==> src/rtl/run_monitor_pkg.sv <==
// run_monitor_pkg
// Shared types and helpers for the run_monitor execution monitor.
//   rm_state_t : top-level FSM states
//   rm_sel_w() : select/index width for a channel count (clog2, minimum 1)
package run_monitor_pkg;

  typedef enum logic [2:0] {
    IDLE    = 3'd0,
    RUN     = 3'd1,
    CAPTURE = 3'd2,
    CHECK   = 3'd3,
    DONE    = 3'd4
  } rm_state_t;

  function automatic int rm_sel_w(input int n);
    return (n <= 1) ? 1 : $clog2(n);
  endfunction

endpackage

==> src/rtl/halt_detector.sv <==
// halt_detector
// Tracks the previous program counter and counts consecutive identical
// samples while enabled. Raises a combinational halt pulse on the edge at
// which the repeat count reaches HALT_REPEAT.
// Ports:
//   clock, reset_n : clock, asynchronous active-low reset
//   clear          : forget the previous PC and zero the repeat count
//   en             : sample pc on this edge (monitor in RUN)
//   pc             : CPU program counter
//   halt           : this edge completes HALT_REPEAT equal samples
module halt_detector #(
  parameter int PC_W        = 16,
  parameter int HALT_REPEAT = 2
) (
  input  logic            clock,
  input  logic            reset_n,
  input  logic            clear,
  input  logic            en,
  input  logic [PC_W-1:0] pc,
  output logic            halt
);

  localparam int MW = (HALT_REPEAT < 1) ? 1 : $clog2(HALT_REPEAT + 1);

  logic [PC_W-1:0] prev_pc;
  logic            prev_vld;
  logic [MW-1:0]   match;
  logic [MW-1:0]   match_next;

  // The monitor leaves RUN on the halt edge, so match never exceeds HALT_REPEAT.
  always_comb begin
    match_next = '0;
    if (prev_vld && (pc == prev_pc)) match_next = match + 1'b1;
    halt = en && (match_next == MW'(HALT_REPEAT));
  end

  always_ff @(posedge clock or negedge reset_n) begin
    if (!reset_n) begin
      prev_pc  <= '0;
      prev_vld <= 1'b0;
      match    <= '0;
    end else if (clear) begin
      prev_vld <= 1'b0;
      match    <= '0;
    end else if (en) begin
      match    <= match_next;
      prev_pc  <= pc;
      prev_vld <= 1'b1;
    end
  end

endmodule

==> src/rtl/run_monitor.sv <==
// run_monitor
// Execution monitor for a CPU under test: counts cycles from start until the
// PC holds still, snapshots NUM_CH watched channels, compares them against
// expected values under a mask and reports the result on registered outputs.
// Optional feature macro: RUN_MONITOR_CHANGE_CNT_EN adds per-channel change
// counters during RUN, read back through rd_changes.
// Ports:
//   clock, reset_n   : clock, asynchronous active-low reset
//   start            : begin a run (honoured in IDLE or DONE)
//   pc               : CPU program counter
//   ch_data          : watched channels, channel i at [i*DATA_W +: DATA_W]
//   exp_data/exp_mask: expected values and per-channel check enable
//   rd_sel/rd_data   : combinational snapshot readout (0 when out of range)
//   rd_changes       : change count of channel rd_sel (feature macro only)
//   cycles           : executed-cycle count of the last run
//   busy/done        : RUN/CAPTURE/CHECK, and DONE
//   pass/timeout     : comparison result, run ended by MAX_CYCLES
//   fail_idx         : first mismatching channel
module run_monitor
  import run_monitor_pkg::*;
#(
  parameter int DATA_W      = 16,
  parameter int PC_W        = 16,
  parameter int NUM_CH      = 4,
  parameter int CYC_W       = 32,
  parameter int HALT_REPEAT = 2,
  parameter int MAX_CYCLES  = 100000
) (
  input  logic                          clock,
  input  logic                          reset_n,
  input  logic                          start,
  input  logic [PC_W-1:0]               pc,
  input  logic [NUM_CH*DATA_W-1:0]      ch_data,
  input  logic [NUM_CH*DATA_W-1:0]      exp_data,
  input  logic [NUM_CH-1:0]             exp_mask,
  input  logic [rm_sel_w(NUM_CH)-1:0]   rd_sel,
  output logic [DATA_W-1:0]             rd_data,
  output logic [CYC_W-1:0]              cycles,
  output logic                          busy,
  output logic                          done,
  output logic                          pass,
  output logic                          timeout,
`ifdef RUN_MONITOR_CHANGE_CNT_EN
  output logic [DATA_W-1:0]             rd_changes,
`endif
  output logic [rm_sel_w(NUM_CH)-1:0]   fail_idx
);

  localparam int SEL_W = rm_sel_w(NUM_CH);

  rm_state_t         state;
  rm_state_t         state_next;
  logic [CYC_W-1:0]  cnt;
  logic [CYC_W-1:0]  cnt_next;
  logic [SEL_W-1:0]  idx;
  logic [DATA_W-1:0] snap [NUM_CH];
  logic              run_clear;
  logic              run_en;
  logic              halt;
  logic              hit_max;

  assign run_clear = ((state == IDLE) || (state == DONE)) && start;
  assign run_en    = (state == RUN);
  assign cnt_next  = cnt + 1'b1;
  assign hit_max   = (cnt_next == CYC_W'(MAX_CYCLES));

  halt_detector #(
    .PC_W        (PC_W),
    .HALT_REPEAT (HALT_REPEAT)
  ) u_halt (
    .clock   (clock),
    .reset_n (reset_n),
    .clear   (run_clear),
    .en      (run_en),
    .pc      (pc),
    .halt    (halt)
  );

  // Next-state logic; halt takes priority over timeout on the same edge.
  always_comb begin
    state_next = state;
    case (state)
      IDLE, DONE: if (start) state_next = RUN;
      RUN: begin
        if (halt)         state_next = CAPTURE;
        else if (hit_max) state_next = DONE;
      end
      CAPTURE:    state_next = CHECK;
      CHECK:      if (idx == SEL_W'(NUM_CH - 1)) state_next = DONE;
      default:    state_next = IDLE;
    endcase
  end

  always_ff @(posedge clock or negedge reset_n) begin
    if (!reset_n) begin
      state    <= IDLE;
      cnt      <= '0;
      cycles   <= '0;
      busy     <= 1'b0;
      done     <= 1'b0;
      pass     <= 1'b0;
      timeout  <= 1'b0;
      fail_idx <= '0;
      idx      <= '0;
      for (int i = 0; i < NUM_CH; i++) snap[i] <= '0;
    end else begin
      state <= state_next;
      // busy/done are flopped from the next state so they are true registers.
      busy  <= (state_next == RUN) || (state_next == CAPTURE) || (state_next == CHECK);
      done  <= (state_next == DONE);
      case (state)
        IDLE, DONE: begin
          if (start) begin
            cnt      <= '0;
            pass     <= 1'b0;
            timeout  <= 1'b0;
            fail_idx <= '0;
          end
        end
        RUN: begin
          cnt <= cnt_next;
          if (halt) begin
            // The halt samples themselves are not executed cycles.
            cycles <= cnt_next - CYC_W'(HALT_REPEAT);
          end else if (hit_max) begin
            cycles  <= CYC_W'(MAX_CYCLES);
            timeout <= 1'b1;
            pass    <= 1'b0;
          end
        end
        // ---- capture stage: one-edge snapshot of every channel ----
        CAPTURE: begin
          for (int i = 0; i < NUM_CH; i++) snap[i] <= ch_data[i*DATA_W +: DATA_W];
          pass <= 1'b1;
          idx  <= '0;
        end
        // ---- check stage: one channel per edge, first failure sticks ----
        CHECK: begin
          if (exp_mask[idx] && pass &&
              (snap[idx] != exp_data[int'(idx)*DATA_W +: DATA_W])) begin
            pass     <= 1'b0;
            fail_idx <= idx;
          end
          idx <= idx + 1'b1;
        end
        default: ;
      endcase
    end
  end

  always_comb begin
    rd_data = '0;
    for (int i = 0; i < NUM_CH; i++)
      if (rd_sel == SEL_W'(i)) rd_data = snap[i];
  end

`ifdef RUN_MONITOR_CHANGE_CNT_EN
  logic [DATA_W-1:0] chg_prev [NUM_CH];
  logic [DATA_W-1:0] chg_cnt  [NUM_CH];
  logic              chg_vld;

  function automatic logic [DATA_W-1:0] sat_inc(input logic [DATA_W-1:0] v);
    return (v == {DATA_W{1'b1}}) ? v : v + 1'b1;
  endfunction

  // The first RUN sample only seeds chg_prev; changes count from the second.
  always_ff @(posedge clock or negedge reset_n) begin
    if (!reset_n) begin
      chg_vld <= 1'b0;
      for (int i = 0; i < NUM_CH; i++) begin
        chg_prev[i] <= '0;
        chg_cnt[i]  <= '0;
      end
    end else if (run_clear) begin
      chg_vld <= 1'b0;
      for (int i = 0; i < NUM_CH; i++) chg_cnt[i] <= '0;
    end else if (run_en) begin
      chg_vld <= 1'b1;
      for (int i = 0; i < NUM_CH; i++) begin
        if (chg_vld && (ch_data[i*DATA_W +: DATA_W] != chg_prev[i]))
          chg_cnt[i] <= sat_inc(chg_cnt[i]);
        chg_prev[i] <= ch_data[i*DATA_W +: DATA_W];
      end
    end
  end

  always_comb begin
    rd_changes = '0;
    for (int i = 0; i < NUM_CH; i++)
      if (rd_sel == SEL_W'(i)) rd_changes = chg_cnt[i];
  end
`endif

endmodule

==> config.mk <==
export PLATFORM = asap7
export DESIGN_NAME = run_monitor
export DESIGN_NICKNAME = d
export VERILOG_FILES = /design/src/rtl/run_monitor_pkg.sv /design/src/rtl/halt_detector.sv /design/src/rtl/run_monitor.sv
export SDC_FILE = /design/constraint.sdc
export NUM_CORES = 1
export LEC_CHECK = 0
export BUFFER_PORTS_ARGS = -buffer_cell BUFx2_ASAP7_75t_R
export CAP_MARGIN = 20
export CORE_AREA = 1 1 15.9 23.4
export CORNER = WC
export CTS_BUF_LIST = BUFx4_ASAP7_75t_R
export CTS_CLUSTER_DIAMETER = 25
export CTS_CLUSTER_SIZE = 40
export DETAILED_ROUTE_END_ITERATION = 7
export DIE_AREA = 0 0 16.9 24.4
export PLACE_DENSITY = 0.67
export SYNTH_ARGS = -nofsm -noshare
export SYNTH_HDL_FRONTEND = slang
export SYNTH_SLANG_ARGS = --single-unit
==> constraint.sdc <==
# times in ps, capacitances in fF
create_clock -name clock -period 860 [get_ports clock]
set_input_delay 43 -clock clock [delete_from_list [all_inputs] [get_ports clock]]
set_output_delay 43 -clock clock [all_outputs]
set_load 1 [all_outputs]
Word-level counts from Yosys, hierarchy flattened:

Cells that the tools add are included.

* add/sub/neg operators: 4
* magnitude comparators: 2
* equal/unequal tests: 20
* shift operators: 1
* mux-type cells: 35
* bitwise logic cells: 2
* reductions and logical operators: 23

Operators by type and width (count)
* $mux 16: 6
* $mux 32: 3
* $pmux 32 s2: 1
* $shiftx 64x7->16: 1
* $add 32x1->32 const B: 1
* $bmux 16 s2: 1
* $eq 32x17->1 const B: 1
* $sub 32x2->32 const B: 1
* $eq 16x16->1: 1
* $ne 16x16->1: 1
* $eq 3x2->1 const B: 4
* $mux 3: 4
* $pmux 3 s4: 1
* $mux 2: 5
* $reduce_bool 2->1: 5
* $mux 1: 9
* $eq 2x2->1 const B: 4
* $ne 2x2->1 const B: 4
* $pmux 2 s2: 2
* $eq 3x1->1 const B: 2
* $eq 3x3->1 const B: 2
* $reduce_and 2->1: 3
* $logic_and 1x1->1: 5
* $reduce_and 5->1: 1
* other kinds (16): 19

* register bits after elaboration: 158
* output and inout bits: 54

Depth between registers and ports, before layout:

Gate-level depths: netlist of run 1.

* word-level depth: 10
* mapped depth: 13
* depth with buffers taken out: 8

Modules after synthesis:

Synthesis of run 1 repeated with hierarchy kept, for this count alone.

* cell total of the unflattened synthesis: 1031
* area, all modules: 145.508 µm²

Modules (own cells, without submodules)
* run_monitor: times used 1, cells an instance 927, area an instance 130.258 µm², sequential area each 52.313 µm²
* halt_detector: times used 1, cells an instance 104, area an instance 15.251 µm², sequential area each 7.203 µm²

Least setup slack after synthesis of run 1:

OpenSTA, ideal clock, no wires.

* path kind: register to register
* from: register cnt[4]
* to: register cycles[26]
* setup time: 41.1 ps
* data arrival time: 631.8 ps
* required time: 818.9 ps
* setup slack: 187.1 ps
* cell stages (with the launch flop): 13
* clock period less this slack: 672.9 ps
* cell sequence: DFFASRHQNx1 BUFx3 OR5x1 BUFx3 BUFx6f NOR3x1 XNOR2x2 AND3x1 BUFx3 AND4x1 AND3x1 XNOR2x2 OAI22x1

* word-level cells in the longest chain between the ends: 4
* elaborated cells on any way between the ends: 6
* those cells by class: 2 x add/sub; 1 x eq/ne; 1 x mux; 2 x reduce/logical

Ends and longest elaborated chain
* start: declaration: RTL line run_monitor.sv:53 `logic [CYC_W-1:0] cnt;`
* start signal: assignment: RTL line run_monitor.sv:121 `cnt <= cnt_next;`
* $add 32x1->32 *: RTL line run_monitor.sv:64 `assign cnt_next = cnt + 1'b1;`
* parallel branches: the longest is 3 deep, another holds $sub 32x2->32
* end signal: assignment: RTL line run_monitor.sv:124 `cycles <= cnt_next - CYC_W'(HALT_REPEAT);`
* end signal: assignment: RTL line run_monitor.sv:126 `cycles <= CYC_W'(MAX_CYCLES);`
* end: declaration: RTL line run_monitor.sv:38 `output logic [CYC_W-1:0] cycles,`

Every way passes the cells marked *.
A chain may end at the register's enable or synchronous reset.

Worst setup path in the final report of run 1:

* from: register cnt[10]
* to: register cycles[23]

Same word-level chain as after synthesis.

==> summary.txt, run 1 <==
Timing
  • Setup Skew: 9.02 ps
  • Max Transition Viols Final: 0
  • Setup TNS: 0 ps
  • Relative slew slack: approximately 20%
  • Unrepaired setup endpoints after global routing: no
  • Worst-Margin Slew: ~260 ps
  • Peak Freq: about 1300 MHz
  • Fin. Hold Viols: 0
  • Final Critical Period: roughly 800 ps
  • Final setup vio count: 0
  • Fin crit share: about nine tenths
  • Hold slack: around 8.8 ps

Floorplanning
  • Core area: roughly 330 um2
  • DIE HEIGHT: 24.4 um
  • Die width: 16.9 um
  • Initial Utilization: 44.4%
  • Io pins: 207
  • # rows: between 80 and 90
  • Die Area: about 410 um2

Clock network
  • Clock Pin Slew Worst Setup and Hold Paths: about 34 ps
  • CTS Buffer Depth: 2
  • Clock Sink Count: around 160
  • Clock Latency Late Sink: approximately 120 ps
  • Root buffer cell: BUFx4
  • TritonCTS clock tree: done
  • H-tree Lvls: 4
  • TritonCTS Buffers: 17
  • CTS hold repair buffers: between 150 and 200
  • Postcts setup bufs: 0

Worst setup path
  • CP required: 965 ps
  • R2r setup slk: around 71 ps
  • Critical path fanouts, max: 18
  • Critical path launch point type: flop
  • Worst Setup End Kind: flop
  • Worst EP arrival: ~890 ps
  • Slowest cell on the critical path: DFFASRHQNx1
  • Critical path type: reg2reg
  • CP Cell Sequence: OR5x1 -> OR3x1 -> BUFx2 -> NOR3x1 -> OA22x2 -> AND4x1 -> AND3x1 -> AO21x2 -> BUFx5 -> OAI22x1
  • Worst path max stage delay: between 100 and 150 ps
  • Cell family with most CP delay: simple AND/OR/NAND/NOR gates
  • WP buf/inv: 2

Synthesis
  • Sequential fraction of the synthesis area: about two fifths
  • Syn Std Cell Area: about 150 um2
  • Synth area leaders: DFFASRHQNx1 41%, XOR2x2 8.2%, AO21x1 8.2%
  • Yosys reg bits: between 150 and 200
  • Top-count cell post-synth: DFFASRHQNx1
  • Syn_area_per_cell: 0.144 um2
  • Area share of the largest cell type after synthesis: 40.8%
  • Asr flop ratio synth: 100%
  • Yosys top cell by area: DFFASRHQNx1
  • Synth top cells by count: 157 x DFFASRHQNx1, 136 x AO21x1, 100 x INVx1
  • Cells after Synth: 1,012
  • Top_reg_cell synth: DFFASRHQNx1
  • Synth warn: 1
  • Synth cell types: between 40 and 50

Global route
  • Vias in the first global route: approximately 11,000
  • Pin count of the biggest net entering global routing: 96
  • First-pass GRT wire length: about 5600 um
  • All-Layer GR Usage: 10.8%
  • Gr ovfl total: 0

Final layout
  • Reg area: between 50 and 60 um2
  • N_diodes: 0
  • Synthesis-to-finish area growth: 27.8%
  • Share of post-route cells with drive strength above 1: between 40 and 50%
  • Fillers: between 1,500 and 2,000
  • Final Instance Area: about 190 um2
  • Util after Layout: 56.7%
  • Nets: approximately 1,700
  • Multi-input gate area: slightly below 80 um2
  • Non-Filler Instances: around 1,700

Place
  • Dpl hpwl: 2760 um
  • Port buffer count: roughly 210
  • GP Congestion: between 0.6 and 0.7
  • Area post-placement: roughly 170 um2
  • Placed Instances: about 1,500

Run
  • Max-cap violations: 0

Route
  • Via count: between 10,000 and 15,000
  • Final ANT Viol Nets: 0
  • Vias per inst: 6.68
  • WL final: 3670 um
  • Avg WL per Cell: ~2.1 um
  • First-pass DRT Iterations: 4
  • DRC: 0
  • Initial DRC Count: 272

Power and ir drop
  • Worst vdd ir: roughly 1.2 mV
  • Leakage Power: around 2000 nW
  • Pwr dens: between 2000 and 2500 nW/um2

Worst hold path
  • Min-delay worst type: in2async

Outcome
  • Status: finished, final reports clean
sequential cells by signal, indices dropped and copies added (netlist names), 2 cells and up:
register	cells
cnt	32
cycles	32
fail_idx	2
idx	2
snap	64
state	2
u_halt.match	2
u_halt.prev_pc	16
through the flow:
stage | power (W) | setup WS (ps)
final | 0.000452 | 71.4
after global routing | 0.000469 | 53.0
after CTS | 0.000451 | 76.7
after detailed placement | 0.000349 | 80.1
after global placement | 0.000347 | 90.6
after floorplan | 0.000317 | 187
final cells by class:
type                    instances  area share [%]
clock buffers                  21            1.15
tie cells                     157            3.68
inverters                     100            2.34
flip-flops and latches        157            31.9
clock inverters                 9           0.336
well taps                     164            2.56
repair buffers                423            16.7
multi-input cells             694            41.3
final timing paths:
kind,from,end,depth (start not counted)
setup / recovery,cnt[10],cycles[23],10
hold / removal,reset_n,cycles[0],4
setup reg to reg,cnt[10],cycles[23],10
hold reg to reg,cycles[18],cycles[18],1
max in group asynchronous,reset_n,u_halt.prev_pc[8],4
min in group clock,ch_data[36],snap[20],4
cell families after synthesis:
| group | Yosys count | synth area share (%) |
|---|---|---|
| AND/OR/NAND/NOR | 303 | 19.4 |
| AO/OA/AOI/OAI | 283 | 21.5 |
| buffers and inverters | 160 | 6.44 |
| flip-flops | 157 | 40.8 |
| XOR/XNOR | 108 | 11.9 |
| other | 1 | 0.0300 |
layer usage:
metal	up-vias	global-route usage, %	routed length (um)
M6	0	0	0
M1	4380	-	-
M4	117	4.00	387
M3	748	24.3	2010
M7	-	0	0
M2	6276	21.0	1150
M5	0	3.32	131
where the power goes:
group | internal [W] | switching (W) | total [W]
clock | 0.0000371 | 0.0000576 | 0.0000948
sequential | 0.000138 | 0.0000220 | 0.000161
combinational | 0.000103 | 0.0000919 | 0.000196
worst min-delay path: cells and delay by family:
kind                   cells  cell delay, ps
buffers and inverters      4             127
cell usage in the layout (no fill, tap or decap), types with 41 or more instances in the layout:
cell type      n
TIEHIx1      157
AO21x1       136
NOR2x1        81
OAI22x1       41
XOR2x2        75
BUFx2        414
AND2x2        42
DFFASRHQNx1  157
INVx1        100
Power figures use the tool's default switching activity.
==> run 2, diff against run 1 <==
--- a/config.mk
+++ b/config.mk
@@ -15,6 +15,7 @@
 export DETAILED_ROUTE_END_ITERATION = 7
 export DIE_AREA = 0 0 16.9 24.4
 export PLACE_DENSITY = 0.67
+export RECOVER_POWER = 50
 export SYNTH_ARGS = -nofsm -noshare
 export SYNTH_HDL_FRONTEND = slang
 export SYNTH_SLANG_ARGS = --single-unit
==> summary.txt, run 2 (synthesis results as in run 1) <==
Timing
  • Final Critical Period: 788 ps (was 789 ps)
  • Relative slew slack: -39.8% (was 20.3%)
  • Fin. Hold Viols: 0 (unchanged)
  • Setup TNS: 0 ps (unchanged)
  • Max Transition Viols Final: 129 (was 0)
  • Unrepaired setup endpoints after global routing: no (unchanged)
  • Fin crit share: 91.6% (was 91.7%)
  • Final setup vio count: 0 (unchanged)
  • Setup Skew: 9.17 ps (was 9.02 ps)
  • Worst-Margin Slew: 447 ps (was 255 ps)
  • Peak Freq: 1270 MHz (about the same)

Floorplanning
  • Die Area: 412 um2 (unchanged)
  • Die width: 16.9 um (unchanged)
  • Core area: 329 um2 (unchanged)
  • Io pins: 207 (unchanged)
  • DIE HEIGHT: 24.4 um (unchanged)
  • Initial Utilization: 44.4% (unchanged)
  • # rows: 82 (unchanged)

Route
  • M2 WL: 1150 um (about the same)
  • DRC: 0 (unchanged)
  • Initial DRC Count: 276 (was 272)
  • M4 WL: 382 um (was 387 um)
  • Final ANT Viol Nets: 0 (unchanged)
  • Vias per inst: 6.67 (was 6.68)
  • Avg WL per Cell: 2.13 um (about the same)
  • WL final: 3670 um (about the same)
  • M3 wire length: 2010 um (unchanged)
  • Via count: 11,500 (about the same)
  • First-pass DRT Iterations: 4 (unchanged)

Clock network
  • H-tree Lvls: 4 (unchanged)
  • Root buffer cell: BUFx4 (unchanged)
  • Clock Pin Slew Worst Setup and Hold Paths: 37 ps (was 34 ps)
  • CTS Buffer Depth: 2 (unchanged)
  • Clock Latency Late Sink: 116 ps (about the same)
  • Clock Sink Count: 157 (unchanged)
  • Postcts setup bufs: 0 (unchanged)
  • TritonCTS clock tree: done (unchanged)
  • TritonCTS Buffers: 17 (unchanged)

Worst setup path
  • Critical path type: reg2reg (unchanged)
  • Worst path max stage delay: 123 ps (was 122 ps)
  • Critical path fanouts, max: 18 (unchanged)
  • Slowest cell on the critical path: DFFASRHQNx1 (unchanged)
  • Critical path launch point type: flop (unchanged)
  • Worst Setup End Kind: flop (unchanged)
  • WP buf/inv: 2 (unchanged)
  • CP required: 966 ps (was 965 ps)
  • Cell family with most CP delay: simple AND/OR/NAND/NOR gates (unchanged)
  • CP Cell Sequence: OR5x1 -> OR3x1 -> BUFx2 -> NOR3x1 -> OA22x2 -> AND4x1 -> AND3x1 -> AO21x2 -> BUFx5 -> OAI22x1 (unchanged)
  • Worst EP arrival: 894 ps (was 893 ps)

Final layout
  • Fillers: 1,710 (was 1,706)
  • Max reg flops: 64 (unchanged)
  • Reg with most FFs: snap (unchanged)
  • Reg area: 59.5 um2 (unchanged)
  • Commonest non-fill, non-tap cells in the layout: 417 x BUFx2, 157 x DFFASRHQNx1, 157 x TIEHIx1 (was 414 x BUFx2, 157 x DFFASRHQNx1, 157 x TIEHIx1)
  • Synthesis-to-finish area growth: 27.7% (was 27.8%)
  • Multi-input gate area: 77.0 um2 (unchanged)
  • Share of post-route cells with drive strength above 1: 44.0% (unchanged)
  • Commonest non-fill, non-tap cell in the layout: BUFx2 (unchanged)
  • Top flop regs: snap: 64 flops, cnt: 32 flops, cycles: 32 flops (unchanged)
  • Nets: 1,703 (unchanged)
  • N_diodes: 0 (unchanged)

Run
  • Max-cap violations: 0 (unchanged)

Power and ir drop
  • Worst vdd ir: 1.23 mV (was 1.22 mV)
  • Leakage Power: 2050 nW (about the same)
  • Pwr dens: 2420 nW/um2 (about the same)
  • Total power: 0.000451 W (was 0.000452 W)

Global route
  • Pin count of the biggest net entering global routing: 96 (unchanged)
  • Gr ovfl total: 0 (unchanged)
  • Vias in the first global route: 11,000 (unchanged)
  • First-pass GRT wire length: 5620 um (unchanged)
  • All-Layer GR Usage: 10.8% (unchanged)

Place
  • Port buffer count: 206 (unchanged)
  • Dpl hpwl: 2760 um (unchanged)
  • GP Congestion: 0.617 (unchanged)

Outcome
  • Status: complete, but fails checks (was finished, final reports clean)
  • Failing checks: max-slew violations

Worst hold path
  • Min-delay worst type: in2reg (was in2async)
run 2: cell count changes in the layout (fill, tap and decap cells not counted):
cell and change:
BUFx5 -1, BUFx8 -1, BUFx6f -1, BUFx2 +3
run 2: through the flow:
stage | utilization (%) | area (um2) | instances | hold slack [ps] | setup slack [ps]
global placement | 51.5 | 169 | 1500 | 69.1 | 90.6
detailed placement | 51.5 | 169 | 1500 | 68.4 | 80.1
CTS | 55.8 | 184 | 1685 | 0.0287 | 76.7
floorplan | - | 153 | 1168 | 14.8 | 187
global route | 56.7 | 186 | 1725 | 0.0122 | 53.0
finish | 56.7 | 186 | 1725 | 9.22 | 72.1
run 2: layer usage:
layer  GRT usage, %  vias up  part of all wire (%)
M6                0        0                     0
M3             24.3      721                    55
M7                0        -                     0
M2             21.0     6290                    31
M4             4.00      113                    10
M1                -     4380                     -
M5             3.32        0                   3.6
run 2: repair_timing:
item / CTS / global route
setup endpoints to repair: 0 / 0
hold buffers: 155 / 40
endpoints found under the hold margin: 142 / 40
run 2: cell type report:
type                            instances  share of cell area [%]
Tap cell                              164                    2.57
Tie cell                              157                    3.69
Timing Repair Buffer                  423                    16.6
Clock buffer                           21                    1.15
Multi-Input combinational cell        694                    41.3
Sequential cell                       157                    31.9
Clock inverter                          9                   0.336
Inverter                              100                    2.35
run 2: worst reg2reg max path: stages (launching register included):
cell         delay [ps]
DFFASRHQNx1         123
OR5x1               108
OR3x1                94
BUFx2                62
NOR3x1               29
OA22x2               44
AND4x1               72
AND3x1               49
AO21x2               79
BUFx5                89
OAI22x1              32
run 2: report_power, final:
group | total [W] | internal, W | switching, W
Combinational | 0.000196 | 0.000103 | 0.0000919
Clock | 0.0000944 | 0.0000371 | 0.0000573
Sequential | 0.000161 | 0.000138 | 0.0000220
run 2: worst paths after layout:
| check | start | end | slack, ps | cells past startpoint |
|---|---|---|---|---|
| setup / recovery | cnt[10] | cycles[23] | 72 | 10 |
| hold / removal | pc[1] | u_halt.prev_pc[1] | 9 | 4 |
| setup reg to reg | cnt[10] | cycles[23] | 72 | 10 |
| hold reg to reg | cycles[18] | cycles[18] | 81 | 1 |
| max in group asynchronous | reset_n | u_halt.prev_pc[12] | 647 | 4 |
| min in group asynchronous | reset_n | cycles[17] | 44 | 4 |
==> run 3, diff against run 2 <==
--- a/config.mk
+++ b/config.mk
@@ -9,12 +9,12 @@
 export CAP_MARGIN = 20
 export CORE_AREA = 1 1 15.9 23.4
 export CORNER = WC
-export CTS_BUF_LIST = BUFx4_ASAP7_75t_R
+export CTS_BUF_LIST = BUFx16f_ASAP7_75t_R
 export CTS_CLUSTER_DIAMETER = 25
 export CTS_CLUSTER_SIZE = 40
 export DETAILED_ROUTE_END_ITERATION = 7
 export DIE_AREA = 0 0 16.9 24.4
-export PLACE_DENSITY = 0.67
+export PLACE_DENSITY = 0.7
 export RECOVER_POWER = 50
 export SYNTH_ARGS = -nofsm -noshare
 export SYNTH_HDL_FRONTEND = slang
==> summary.txt, run 3 (synthesis results as in run 1) <==
Outcome
  • Status: complete, but fails checks (unchanged)
  • Failing checks: max-slew violations (unchanged)

Worst setup path
  • Critical path fanouts, max: 19 (was 18)
  • CP required: 926 ps (was 966 ps)
  • RR Startpoint: cnt[8] (was cnt[10])
  • Crit path to: cycles[22] (was cycles[23])
  • R2r worst-path depth: 9 (was 10)
  • Reg2reg end: cycles[22] (was cycles[23])
  • Worst Setup End Kind: flop (unchanged)
  • Critical path type: reg2reg (unchanged)
  • R2r setup slk: 79 ps (was 72 ps)
  • Critical path launch point type: flop (unchanged)
  • Crit path from: cnt[8] (was cnt[10])
  • Worst EP arrival: 848 ps (was 894 ps)

Route
  • WL final: 3420 um (was 3670 um)
  • Via count: 10,800 (was 11,500)
  • Final ANT Viol Nets: 0 (unchanged)
  • Vias per inst: 6.84 (was 6.67)
  • DRC: 0 (unchanged)
  • Initial DRC Count: 219 (was 276)
  • First-pass DRT Iterations: 4 (unchanged)
  • Avg WL per Cell: 2.17 um (was 2.13 um)

Floorplanning
  • Core area: 329 um2 (unchanged)
  • Die Area: 412 um2 (unchanged)
  • DIE HEIGHT: 24.4 um (unchanged)
  • Die width: 16.9 um (unchanged)
  • # rows: 82 (unchanged)
  • Io pins: 207 (unchanged)
  • Initial Utilization: 44.4% (unchanged)

Timing
  • Final setup vio count: 0 (unchanged)
  • Fin. Hold Viols: 0 (unchanged)
  • Fin crit share: 90.9% (was 91.6%)
  • Final Critical Period: 781 ps (was 788 ps)
  • Worst-Margin Slew: 579 ps (was 447 ps)
  • Setup Skew: 7.77 ps (was 9.17 ps)
  • Setup TNS: 0 ps (unchanged)
  • Peak Freq: 1280 MHz (was 1270 MHz)
  • Unrepaired setup endpoints after global routing: no (unchanged)
  • Relative slew slack: -80.9% (was -39.8%)
  • Max Transition Viols Final: 82 (was 129)
  • Setup WS post-layout: 78.6 ps (was 72.1 ps)

Clock network
  • Post-CTS Resized: 0
  • Clock Pin Slew Worst Setup and Hold Paths: 16 ps (was 37 ps)
  • Clock Sink Count: 157 (unchanged)
  • CTS Buffer Depth: 2 (unchanged)
  • TritonCTS Buffers: 17 (unchanged)
  • TritonCTS clock tree: done (unchanged)
  • Root buffer cell: BUFx16f (was BUFx4)
  • H-tree Lvls: 4 (unchanged)
  • Clock Latency Late Sink: 85 ps (was 116 ps)

Final layout
  • Nets: 1,553 (was 1,703)
  • Synthesis-to-finish area growth: 22.6% (was 27.7%)
  • Share of post-route cells with drive strength above 1: 37.7% (was 44.0%)
  • Commonest non-fill, non-tap cell in the layout: BUFx2 (unchanged)
  • Top flop regs: snap: 64 flops, cnt: 32 flops, cycles: 32 flops (unchanged)
  • Reg with most FFs: snap (unchanged)
  • Fillers: 1,715 (was 1,710)
  • N_diodes: 0 (unchanged)
  • Max reg flops: 64 (unchanged)
  • Commonest non-fill, non-tap cells in the layout: 268 x BUFx2, 157 x DFFASRHQNx1, 157 x TIEHIx1 (was 417 x BUFx2, 157 x DFFASRHQNx1, 157 x TIEHIx1)

Global route
  • Gr busiest metal: M3 (unchanged)
  • M3 GRT Util: 22.7% (was 24.3%)
  • M2 Use GR: 20.0% (was 21.0%)
  • M4 usage: 4.09% (was 4.00%)
  • Vias in the first global route: 9,972 (was 11,000)
  • First-pass GRT wire length: 5310 um (was 5620 um)
  • Pin count of the biggest net entering global routing: 82 (was 96)
  • Gr ovfl total: 0 (unchanged)
  • All-Layer GR Usage: 10.3% (was 10.8%)

Place
  • Port buffer count: 206 (unchanged)
  • Dpl hpwl: 2730 um (was 2760 um)
  • GP Congestion: 0.610 (was 0.617)
  • DP Worst Slack: 85.0 ps (was 80.1 ps)

Power and ir drop
  • Leakage Power: 1980 nW (was 2050 nW)
  • Pwr dens: 2950 nW/um2 (was 2420 nW/um2)
  • Worst vdd ir: 1.86 mV (was 1.23 mV)

Run
  • Max-cap violations: 0 (unchanged)

Worst hold path
  • Cells on Worst Hold Path: 2 (was 4)
  • Min-delay worst type: in2reg (unchanged)
run 3: cell types whose count changed in the layout (fill, tap and decap cells not counted):
cell	before	now
BUFx2	417	268
BUFx4	21	0
BUFx16f	0	17
INVx1	100	105
BUFx3	4	3
INVx4	0	1
INVx5	1	0
run 3: report_power, final:
part / switching (W) / leakage, nW / internal [W]
logic: 0.0000879 / 1510 / 0.0000959
clock network: 0.0000699 / 130 / 0.000109
registers: 0.0000234 / 335 / 0.000140
total: 0.000181 / 1980 / 0.000345
run 3: how the worst min path moves through the flow:
stage | start | endpoint | slack (ps)
2_1_floorplan | reset_n | busy | 15
3_3_place_gp | ch_data[27] | snap[43] | 79
3_5_place_dp | reset_n | cycles[3] | 78
4_1_cts | pc[10] | u_halt.prev_pc[10] | 2
5_1_grt | pc[10] | u_halt.prev_pc[10] | 4
6_report | pc[10] | u_halt.prev_pc[10] | 8
run 3: timing repair:
item | 4_1_cts | 5_1_grt
hold buffers | 47 | 0
setup buffers | 0 | 0
hold endpoints to repair | 111 | 0
run 3: worst max-delay path, stage by stage (launching register included):
cell	delay (ps)
DFFASRHQNx1	119
OR5x1	107
OR3x1	107
OR2x2	60
XNOR2x2	61
AND4x1	78
AND3x1	48
AO21x2	83
BUFx6f	69
OAI22x1	25
run 3: final cells by class:
class | instances | area [um2] | area share, %
clock inverter | 14 | 0.831 | 0.465
sequential | 157 | 59.5 | 33.3
inverter | 100 | 4.37 | 2.45
clock buffer | 17 | 5.45 | 3.05
multi-input combinational | 694 | 77.0 | 43.0
tap | 164 | 4.78 | 2.67
timing repair buffer | 273 | 20.1 | 11.2
tie | 157 | 6.87 | 3.84
run 3: through the flow:
stage	cell area, um2	utilization [%]	cells	power (W)	hold WS, ps
6_report	179	54.4	1576	0.000528	7.75
5_1_grt	179	54.4	1576	0.000547	4.41
4_1_cts	179	54.4	1576	0.000530	2.09
3_5_place_dp	169	51.5	1498	0.000348	78.0
3_3_place_gp	169	51.5	1498	0.000346	79.2
2_1_floorplan	153	-	1168	0.000317	14.8
run 3: routing by layer:
layer | wire (um) | vias up
M1 | - | 4081
M3 | 1820 | 699
M5 | 134 | 0
M4 | 378 | 105
M2 | 1090 | 5890
M7 | 0 | -
M6 | 0 | 0
